<file path="src/rtl/counter_pkg.sv">
// Shared types and next-count function for counter_4bit.
// The function is width-agnostic so the RTL and any verification model can share it.
package counter_pkg;

    localparam int DEFAULT_WIDTH = 4;

    typedef enum logic {
        DIR_DOWN = 1'b0,
        DIR_UP   = 1'b1
    } dir_e;

    // Operands are carried in 32 bits and masked down to the active width.
    function automatic logic [31:0] next_count(
        input logic [31:0] cnt,
        input dir_e        up,
        input logic        sat,
        input int unsigned width = DEFAULT_WIDTH
    );
        logic [31:0] max_val;
        logic [31:0] nxt;
        max_val = (width >= 32) ? 32'hFFFF_FFFF : ((32'd1 << width) - 32'd1);
        if (up == DIR_UP) begin
            if (sat && (cnt == max_val)) begin
                nxt = cnt;
            end else begin
                nxt = (cnt + 32'd1) & max_val;
            end
        end else begin
            if (sat && (cnt == 32'd0)) begin
                nxt = cnt;
            end else begin
                nxt = (cnt - 32'd1) & max_val;
            end
        end
        return nxt;
    endfunction

endpackage

</file>
<file path="src/rtl/counter_4bit.sv">
// Up/down binary counter with enable, synchronous load and registered terminal count.
// Define COUNTER_SATURATE_EN to clamp at all-ones/zero instead of wrapping.
module counter_4bit
    import counter_pkg::*;
#(
    parameter int               WIDTH   = DEFAULT_WIDTH,
    parameter logic [WIDTH-1:0] RST_VAL = '0
) (
    input  logic             iclk,
    input  logic             irst,
    input  logic             ien,
    input  logic             iup,
    input  logic             iload,
    input  logic [WIDTH-1:0] idata,
    output logic [WIDTH-1:0] ocnt,
    output logic             otc
);

`ifdef COUNTER_SATURATE_EN
    localparam logic SAT = 1'b1;
`else
    localparam logic SAT = 1'b0;
`endif

    dir_e             dir;
    logic [WIDTH-1:0] cnt_step;
    logic [WIDTH-1:0] cnt_nxt;
    logic             tc_nxt;

    assign dir = dir_e'(iup);

    always_comb begin
        cnt_step = WIDTH'(next_count(32'(ocnt), dir, SAT, WIDTH));
        cnt_nxt  = ocnt;
        tc_nxt   = otc;
        if (iload) begin
            cnt_nxt = idata;
        end else if (ien) begin
            cnt_nxt = cnt_step;
        end
        // otc only re-evaluates when the count is being updated; a pure hold keeps it.
        if (iload || ien) begin
            tc_nxt = (dir == DIR_UP) ? (cnt_nxt == '1) : (cnt_nxt == '0);
        end
    end

    always_ff @(posedge iclk or negedge irst) begin
        if (!irst) begin
            ocnt <= RST_VAL;
            otc  <= 1'b0;
        end else begin
            ocnt <= cnt_nxt;
            otc  <= tc_nxt;
        end
    end

endmodule

</file>
<file path="config.mk">
export PLATFORM = ihp-sg13g2
export DESIGN_NAME = counter_4bit
export DESIGN_NICKNAME = d
export VERILOG_FILES = /design/src/rtl/counter_pkg.sv /design/src/rtl/counter_4bit.sv
export SDC_FILE = /design/constraint.sdc
export NUM_CORES = 1
export LEC_CHECK = 0
export BUFFER_PORTS_ARGS = -buffer_cell sg13g2_buf_2
export CAP_MARGIN = 0
export CORE_AREA = 18 18 81 84
export DETAILED_ROUTE_END_ITERATION = 10
export DIE_AREA = 0 0 99 102
export GPL_TIMING_DRIVEN = 0
export PLACE_DENSITY_LB_ADDON = 0.05
export SLEW_MARGIN = 10
export SYNTH_ARGS = -nofsm -noshare
export SYNTH_HDL_FRONTEND = slang
export SYNTH_SLANG_ARGS = --single-unit
</file>
<file path="constraint.sdc">
create_clock -name iclk -period 3.4 [get_ports iclk]
set_clock_uncertainty 0.15 [all_clocks]
set_input_delay 0.68 -clock iclk [delete_from_list [all_inputs] [get_ports iclk]]
set_output_delay 0.68 -clock iclk [all_outputs]
set_load 0.01 [all_outputs]
</file>
After elaboration in Yosys (flattened, before gate mapping)
Index checks and enable logic that the tools add are counted.
- add/sub/neg operators: 2
- eq/ne operators: 1
- multiplexer cells: 4
- reductions and logical operators: 2
- operator list (kind ; count):
    4-bit two-way mux ; 3
    4-bit by 1-bit adder with 4-bit output, second input constant ; 1
    4-bit == test, second input constant ; 1
    4-bit logical NOT ; 1
    4-bit by 1-bit subtractor with 4-bit output, second input constant ; 1
    1-bit logical OR ; 1
    1-bit two-way mux ; 1
- flip-flop bits (word level): 5
- input bits: 9
- output and inout port bits: 5
- word-level logic and storage cells: 11

Logic depth before layout (Yosys ltp)
Gate-level depths: netlist of run 1.
- depth in word-level cells: 6
- depth in mapped cells: 6
- depth with buffers taken out: 6

Least setup slack after synthesis of run 1
OpenSTA, ideal clock, no wires.
- path type: input port to flip-flop
- from: in iup
- to: reg otc
- setup time: 122 ps
- arrival time: 1328 ps
- data required time: 3128 ps
- path slack: 1801 ps
- stages: 6
- path buffers: 0
- cells stage by stage: nor4_2 o21ai_1 xnor2_1 mux2_2 nor4_2 nand3b_1
- cells in the longest elaborated chain, start to end: 5
- elaborated cells on any way between the ends: 6
- classes of those cells: eq/ne: 1; mux: 4; reduce/logical: 1
- ends and longest elaborated chain (element ; RTL line ; source):
    start, declared ; counter_4bit.sv:12 ; input logic iup,
    4-bit two-way mux * ; counter_pkg.sv:22 ; if (up == DIR_UP) begin
    4-bit two-way mux * ; counter_4bit.sv:38 ; end else if (ien) begin
    4-bit two-way mux * ; counter_4bit.sv:36 ; if (iload) begin
    net cnt_nxt[3] ; counter_4bit.sv:27 ; logic [WIDTH-1:0] cnt_nxt;
    4-bit == test or 4-bit logical NOT (tied branches) ; counter_4bit.sv:43 ; tc_nxt = (dir == DIR_UP) ? (cnt_nxt == '1) : (cnt_nxt == '0);
    1-bit two-way mux * ; counter_4bit.sv:43 ;
    end signal, assigned ; counter_4bit.sv:53 ; otc <= tc_nxt;
    end, declared ; counter_4bit.sv:16 ; output logic otc
The timed path passes the listed nets; every way through them passes the cells marked *.
A chain may end at the register's enable or synchronous reset.

Worst setup path after layout of run 1
Same ends and word-level chain as after synthesis.

==> impl_metrics.tcl, run 1 <==
set metrics [dict create \
    status "finished, final reports clean" \
    first_iter_violations 17 \
    clkLatencyLatePin_ns 0.14 \
    drive_above_1_share_pct 42.6 \
    ys_ff_latch 5 \
    gr-total-overflow 0 \
    r2r_cells 6 \
    drt-metal2-wl_um 900 \
    io_pins 14 \
    cts_root_buf "buf_2" \
    synth.avg_cell_area_um2 18.9 \
    final_min_period_over_clock_period_pct 47.9 \
    report.power.total_mw 0.168 \
    syn_inst 30 \
    yosysTopAreaCell "dfrbpq_1" \
    clk_path_buf_depth 2 \
    power_leakage_nw 207 \
    post-cts-setup-buffers 0 \
    grt_start_max_net_pins 8 \
    gpl.final_weighted_congestion 0.436 \
    drt_wl_total_um 1370 \
    design.core.area_um2 4010 \
    drc 0 \
    synth-seq-area-share_pct 43.3 \
    final_common_cell "buf_2" \
    start_util_pct 14.1 \
    max_stage_delay_ns 0.16 \
    cp_top_family "simple AND/OR/NAND/NOR gates" \
    mostFrequentLayoutCells "buf_2 (16), xnor2_1 (5), dfrbpq_1 (5)" \
    grt_pass1_vias 282 \
    area.growth.synth_to_final_pct 26.6 \
    ys_warn_count 1 \
    cp_num_buf_inv 1 \
    synth_area_um2 566 \
    crit_slowest_cell "mux2_2" \
    cts_made_buffers 3 \
    std_cell_rows 17 \
    nWellTaps 0 \
    diodes 0 \
    synth.net_count 39 \
    post-route-util_pct 17.9 \
    worst_pin_slew_ns 0.161 \
    clkTransAtPathRegs_ns 0.04 \
    holdPathEnd "otc" \
    hold_class "reg -> reg" \
    cp_cell_sequence "buf_2 -> nor4_2 -> o21ai_1 -> xnor2_1 -> mux2_2 -> nor4_2 -> nand3b_1" \
    grt_first_pass_wirelength_um 2130 \
    cts_num_sinks 5 \
    ctsHoldBuffers 0 \
    finalSetupViolCount 0 \
    viasPerCell 5.74 \
    drv_fanout 0 \
    synth_cell_types 16 \
    finalHoldViolCount 0 \
    cts_tree "done" \
    min_path_cells 2 \
    report.final.slew_viol_count 0 \
    synth_area_leaders "dfrbpq_1 (43%), xnor2_1 (13%), nor4_2 (7.7%)" \
    ir_worst_vdd_uv 1530 \
    fin_nets 57 \
    worstPathRequired_ns 3.28 \
    instances_no_fill 47 \
    firstDrtPassIters 3 \
    power_density_nw_per_um2 234 \
    die_x_um 99 \
    critPathCaptureType "flop" \
    critPathLaunchType "input port" \
    rsz0062_at_grt "no" \
    grt_usage_pct 2.09 \
    synth_top_area_share_pct 43.3 \
    slew_headroom_pct 93.6 \
    arrival_ns 1.50 \
    place_inst 43 \
    wl_metal4_um 0 \
    die_area_um2 10100 \
    rr_startpoint "ocnt[0]" \
    path_common_cell "nor4_2" \
    num-fill-cells 302 \
    cp_max_fo 7 \
    crit_type "in -> reg" \
    maxCapViolations 0 \
    fin_crit_ns 1.63 \
    wl_per_cell_um 29.2 \
    setup_tns_ns 0 \
    r2r_slack_ns 2.10 \
    fin_ws_ns 1.77 \
    timing.fmax_mhz 615 \
    die_h_um 102 \
    cts_max_level 1 \
    portBuffers 13 \
    place_ws_ns 1.63 \
    holdCritStartpoint "otc" \
    wl_metal3_um 472 \
    cts_resized 0 \
    antenna_left 0 \
    r2r-end "otc" \
    vias 270 \
    antenna_found_initial 0 \
]
Yosys cell counts, drive strengths merged:
library cell,count
xnor2,5
nor4,2
and4,1
dfrbpq,5
nor2,1
and2,1
and3,1
nand2,3
or3,1
nand3b,1
nand4,1
nor2b,1
nor3,1
o21ai,3
mux2,3
worst register-to-register path: cells and delay by family, from the launching register on:
| kind | cells | stage delay (ns) |
|---|---|---|
| muxes | 1 | 0.16 |
| xor gates and xnor gates | 1 | 0.10 |
| DFF | 1 | 0.27 |
| AOI/OAI and AO/OA | 1 | 0.08 |
| and+or+nand+nor | 3 | 0.43 |
cell families after synthesis:
kind of cell     share of synthesized area, %
multiplexers                             10.3
AND/OR/NAND/NOR                          28.8
AO/OA/AOI/OAI                            4.81
flip-flops                               43.3
XOR/XNOR                                 12.8
stage by stage:
step	hold slack, ns	instance area (um2)
6_report	0.180	717
3_3_place_gp	0.172	684
2_1_floorplan	0.169	566
3_5_place_dp	0.170	684
5_1_grt	0.208	717
4_1_cts	0.185	717
registers in the layout, indices dropped and copies added (netlist names):
signal  flops
ocnt        4
otc         1
per-layer routing:
metal | track usage (%) | part of all wire (%)
Metal5 | 0 | 0
Metal4 | 0 | 0
Metal3 | 2.75 | 34
Metal2 | 5.92 | 66
how the worst max path moves through the flow:
stage,start,endpoint,slack (ns),depth (start not counted)
after floorplan,iup,otc,1.80,6
after global placement,iup,otc,1.62,7
after detailed placement,iup,otc,1.63,7
after CTS,iup,otc,1.77,7
after global routing,iup,otc,1.74,7
final,iup,otc,1.77,7
power breakdown:
| part | switching, mW | internal [mW] |
|---|---|---|
| clock | 0.0153 | 0.0182 |
| sequential | 0.00797 | 0.0902 |
| combinational | 0.0166 | 0.0192 |
| total | 0.0399 | 0.128 |
final cells by class:
type / count / area [um2] / area share (%)
clock inverter: 1 / 5.44 / 0.759
multi-input combinational: 25 / 321 / 44.8
clock buffer: 3 / 27.2 / 3.80
timing repair buffer: 13 / 118 / 16.5
sequential: 5 / 245 / 34.2
Power figures use the tool's default switching activity.
==> run 2: changes to the inputs <==
--- a/config.mk
+++ b/config.mk
@@ -5,6 +5,7 @@
 export SDC_FILE = /design/constraint.sdc
 export NUM_CORES = 1
 export LEC_CHECK = 0
+export ABC_AREA = 1
 export BUFFER_PORTS_ARGS = -buffer_cell sg13g2_buf_2
 export CAP_MARGIN = 0
 export CORE_AREA = 18 18 81 84
==> constraint.sdc (replaced) <==
create_clock -name iclk -period 1.7 [get_ports iclk]
set_clock_uncertainty 0.15 [all_clocks]
set_input_delay 0.34 -clock iclk [delete_from_list [all_inputs] [get_ports iclk]]
set_output_delay 0.34 -clock iclk [all_outputs]
set_load 0.01 [all_outputs]
==> run 2 against run 1 <==
Worst setup slack worse by 1.3 ns; critical path depth up 6; register-to-register slack worse by 1.6 ns; clock power up 100%; critical endpoint unchanged; sequential power up 84%; largest power group unchanged; final area up 22%; core utilization up 3.9 points; synthesized cell count up 100%; non-clock buffer count unchanged; highest routed layer unchanged.
==> impl_metrics.tcl, run 2 <==
set metrics [dict create \
    status "finished, final reports clean" \
    r2r_slack_ns 0.53 \
    cts_max_level 1 \
    crit_slowest_cell "buf_2" \
    cp_cell_sequence "buf_2 -> inv_1 -> nand2_1 -> nand2_1 -> nor2_2 -> nand2_1 -> nand2b_1 -> nand3_1 -> nand2_2 -> nand3_1 -> nand2_2 -> nand2_2 -> nand2_1" \
    drt_wl_total_um 1560 \
    io_pins 14 \
    grt_usage_pct 2.44 \
    cts_root_buf "buf_2" \
    ys_ff_latch 5 \
    rsz0062_at_grt "no" \
    largest_registers "ocnt (4), otc (1)" \
    fin_nets 88 \
    synth.avg_cell_area_um2 11.8 \
    mostFrequentLayoutCells "nand2_1 (20), buf_2 (16), nand3_1 (10)" \
    antenna_left 0 \
    holdPathEnd "otc" \
    grt_pass1_vias 422 \
    grt_start_max_net_pins 9 \
    gr-total-overflow 0 \
    largest_register "ocnt" \
    synth_area_leaders "dfrbpq_1 (34%), nand2_1 (20%), nand3_1 (13%)" \
    hpwl_um 1330 \
    synth_area_um2 722 \
    gpl.final_weighted_congestion 0.461 \
    post-cts-setup-buffers 0 \
    synth_most_common_cell "nand2_1" \
    std_cell_rows 17 \
    setup_tns_ns 0 \
    hold_class "reg -> reg" \
    post-route-util_pct 21.8 \
    synth.net_count 70 \
    r2r_cells 9 \
    synth_top_area_share_pct 33.9 \
    critPathCaptureType "flop" \
    start_util_pct 18.0 \
    antenna_found_initial 0 \
    final_min_period_over_clock_period_pct 73.2 \
    max_stage_delay_ns 0.10 \
    final_common_cell "nand2_1" \
    ctsHoldBuffers 0 \
    die_area_um2 10100 \
    grt_first_pass_wirelength_um 2530 \
    drive_above_1_share_pct 30.8 \
    worst_pin_slew_ns 0.136 \
    worstPathRequired_ns 1.58 \
    yosys_most_used_dff "dfrbpq_1" \
    wl_metal3_um 721 \
    top_layer_used "Metal3" \
    holdCritStartpoint "otc" \
    arrival_ns 1.12 \
    critPathLaunchType "input port" \
    report.final.slew_viol_count 0 \
    cts_resized 0 \
    cts_num_sinks 5 \
    wl_metal4_um 0 \
    r2r-end "otc" \
    maxCapViolations 0 \
    die_h_um 102 \
    diodes 0 \
    firstDrtPassIters 4 \
    min_path_cells 2 \
    power_density_nw_per_um2 373 \
    fin_crit_ns 1.24 \
    wl_per_cell_um 19.9 \
    viasPerCell 4.96 \
    cts_made_buffers 3 \
    synth_cell_types 15 \
    design.core.area_um2 4010 \
    syn_inst 61 \
    drv_fanout 0 \
    timing.fmax_mhz 804 \
    slew_headroom_pct 94.6 \
    synth-seq-area-share_pct 33.9 \
    cts_tree "done" \
    cp_max_fo 7 \
    rr_startpoint "ocnt[0]" \
    first_iter_violations 17 \
    ys_warn_count 1 \
    finalHoldViolCount 0 \
    synth_top_cells_by_count "nand2_1 (20), nand3_1 (10), nor2_1 (6)" \
    clkLatencyLatePin_ns 0.14 \
    clk_path_buf_depth 2 \
    path_common_cell "nand2_1" \
    crit_type "in -> reg" \
    portBuffers 13 \
    ir_worst_vdd_uv 1780 \
    power_leakage_nw 196 \
    clkTransAtPathRegs_ns 0.04 \
    vias 387 \
    area.growth.synth_to_final_pct 20.9 \
    finalSetupViolCount 0 \
    drc 0 \
    num-fill-cells 307 \
    die_x_um 99 \
    drt-metal2-wl_um 834 \
    yosysTopAreaCell "dfrbpq_1" \
    nWellTaps 0 \
    largest_register_ffs 4 \
]
run 2: where the power goes:
| group | internal [mW] | total [mW] | switching (mW) |
|---|---|---|---|
| clock network | 0.0364 | 0.0676 | 0.0311 |
| registers | 0.173 | 0.181 | 0.00851 |
| logic | 0.0346 | 0.0769 | 0.0423 |
run 2: how the worst max path moves through the flow:
stage	from	to	slack [ns]	cells past startpoint
global placement	iup	otc	0.28	13
finish	iup	otc	0.46	13
detailed placement	iup	otc	0.30	13
floorplan	iup	otc	0.51	12
global route	iup	otc	0.33	14
CTS	iup	otc	0.45	13
run 2: metrics by stage:
step,hold WS [ns],cell area [um2],std cells,total power [mW],worst slack (ns)
after floorplan,0.145,722,61,0.230,0.511
after global placement,0.149,840,74,0.263,0.282
after detailed placement,0.141,840,74,0.262,0.301
after CTS,0.153,873,78,0.329,0.447
after global routing,0.164,873,78,0.347,0.333
final,0.145,873,78,0.326,0.456
run 2: cell type report:
class	instances	area [um2]	area share, %
inverters	5	29.0	3.33
clock inverters	1	5.44	0.624
repair buffers	13	118	13.5
multi-input cells	51	448	51.4
flip-flops and latches	5	245	28.1
clock buffers	3	27.2	3.12
run 2: worst max-delay path, delay by kind of cell:
kind | cells | cell delay, ns
AND/OR/NAND/NOR | 11 | 0.65
buffers and inverters | 2 | 0.15
run 2: logic make-up after synthesis:
family | count (synthesis) | share of synthesized area, %
AND/OR/NAND/NOR | 47 | 54.8
XOR/XNOR | 3 | 6.03
flip-flops | 5 | 33.9
buffers and inverters | 5 | 4.02
AO/OA/AOI/OAI | 1 | 1.26
run 2: layer usage:
metal | global-route usage (%) | vias to the layer above
Metal3 | 3.94 | 0
Metal1 | - | 229
Metal2 | 6.02 | 158
Metal5 | 0 | -
Metal4 | 0 | 0
==> run 3: changes to the inputs <==
==> constraint.sdc (replaced) <==
create_clock -name iclk -period 1.1 [get_ports iclk]
set_clock_uncertainty 0.15 [all_clocks]
set_input_delay 0.22 -clock iclk [delete_from_list [all_inputs] [get_ports iclk]]
set_output_delay 0.22 -clock iclk [all_outputs]
set_load 0.01 [all_outputs]
==> run 3 against run 2 <==
The flow now finishes with violations (setup timing); core utilization is 1.4 points higher; worst hold slack worse by 0.030 ns; sequential power is 57% higher; count of clock-buffer cells in the layout stayed put; die area stayed put; first-iteration DRC count is 29% lower; critical endpoint unchanged.
==> impl_metrics.tcl, run 3 (synthesized netlist as in run 2, its figures left out) <==
set metrics [dict create \
    hpwl_um 1330 \
    status "finished with violations" \
    cts_made_buffers 3 \
    finalHoldViolCount 0 \
    crit_slowest_cell "dfrbpq_2" \
    largest_registers "ocnt (4), otc (1)" \
    largest_register_ffs 4 \
    start_util_pct 18.0 \
    wl_metal4_um 0 \
    nWellTaps 0 \
    clkTransAtPathRegs_ns 0.04 \
    vias 403 \
    gpl.final_weighted_congestion 0.461 \
    finalSetupViolCount 1 \
    power_density_nw_per_um2 560 \
    final_min_period_over_clock_period_pct 103 \
    std_cell_rows 17 \
    ir_worst_vdd_uv 4050 \
    largest_register "ocnt" \
    cp_cell_sequence "xnor2_1 -> nand3_1 -> nand3_1 -> nand3_1 -> nor2_2 -> nand2b_2 -> nand2_2 -> nand2_2 -> nand2_1" \
    critPathCaptureType "flop" \
    antenna_found_initial 0 \
    cts_tree "done" \
    critPathLaunchType "flop" \
    grt_pass1_vias 433 \
    worstPathRequired_ns 0.98 \
    setup_tns_ns -0.0341 \
    drv_fanout 0 \
    violations "setup timing" \
    rsz0062_at_grt "yes" \
    cp_num_buf_inv 0 \
    mostFrequentLayoutCells "nand2_1 (17), buf_2 (15), nand3_1 (10)" \
    clkLatencyLatePin_ns 0.14 \
    io_pins 14 \
    max_stage_delay_ns 0.23 \
    diodes 0 \
    antenna_left 0 \
    die_area_um2 10100 \
    clk_path_buf_depth 2 \
    die_x_um 99 \
    portBuffers 13 \
    drc 0 \
    design.core.area_um2 4010 \
    grt_first_pass_wirelength_um 2580 \
    firstDrtPassIters 4 \
    cts_num_sinks 5 \
    area.growth.synth_to_final_pct 28.9 \
    viasPerCell 4.98 \
    fin_hold_ws_ns 0.115 \
    fin_nets 91 \
    path_common_cell "nand3_1" \
    ctsHoldBuffers 0 \
    power_leakage_nw 193 \
    maxCapViolations 0 \
    fin_crit_ns 1.13 \
    cp_max_fo 6 \
    report.final.slew_viol_count 0 \
    drt-metal2-wl_um 887 \
    final_common_cell "nand2_1" \
    arrival_ns 1.01 \
    timing.fmax_mhz 882 \
    drive_above_1_share_pct 40.7 \
    grt_start_max_net_pins 9 \
    fin_ws_ns -0.0341 \
    gr-total-overflow 0 \
    slew_headroom_pct 94.6 \
    cp_top_family "simple AND/OR/NAND/NOR gates" \
    drt_wl_total_um 1620 \
    cts_root_buf "buf_2" \
    wl_per_cell_um 20.0 \
    grt_usage_pct 2.46 \
    hold_class "in -> reg" \
    die_h_um 102 \
    first_iter_violations 12 \
    worst_pin_slew_ns 0.134 \
    cts_max_level 1 \
    wl_metal3_um 733 \
    crit_type "reg -> reg" \
    place_ws_ns -0.179 \
]
## run 3: cell count changes in the layout (fill, tap and decap cells not counted), sizes merged
cell	delta
buf	+3
## run 3: timing repair
item                                    in CTS  in global routing
endpoints found under the setup margin       1                  1
resized for setup                            8                  2
pin swaps                                   10                  1
setup buffers                                3                  0
## run 3: routing by layer
metal / vias up / track usage, % / part of all wire [%]
Metal3: 0 / 3.98 / 45
Metal4: 0 / 0 / 0
Metal5: - / 0 / 0
Metal2: 168 / 6.06 / 55
Metal1: 235 / - / -
## run 3: layout make-up
type / count / area [um2]
fill: 306 / 3080
multi-input combinational: 51 / 472
sequential: 5 / 250
timing repair buffer: 16 / 145
inverter: 5 / 30.8
clock buffer: 3 / 27.2
clock inverter: 1 / 5.44
## run 3: power breakdown
part / internal [mW] / switching [mW]
registers: 0.271 / 0.0136
clock network: 0.0562 / 0.0465
logic: 0.0613 / 0.0727
## run 3: path summary, 6_finish.rpt
kind	end	depth (start not counted)	start	slack, ns
worst max-delay path	otc	9	ocnt[0]	-0.03
worst min-delay path	ocnt[1]	3	idata[1]	0.11
worst max register to register	otc	9	ocnt[0]	-0.03
worst min register to register	otc	2	otc	0.14
max in group asynchronous	ocnt[1]	1	irst	0.63
min in group asynchronous	otc	1	irst	0.15
## run 3: worst min-delay path, cell delays in order
cell and delay (ns):
buf_2 0.06, nand2_1 0.05, nand2_1 0.05
## run 3: through the flow
step	area, um2	total power, mW	utilization (%)	cells
floorplan	722	0.355	-	61
global placement	840	0.407	21.0	74
detailed placement	840	0.404	21.0	74
CTS	924	0.523	23.0	81
global route	931	0.554	23.2	81
finish	931	0.521	23.2	81
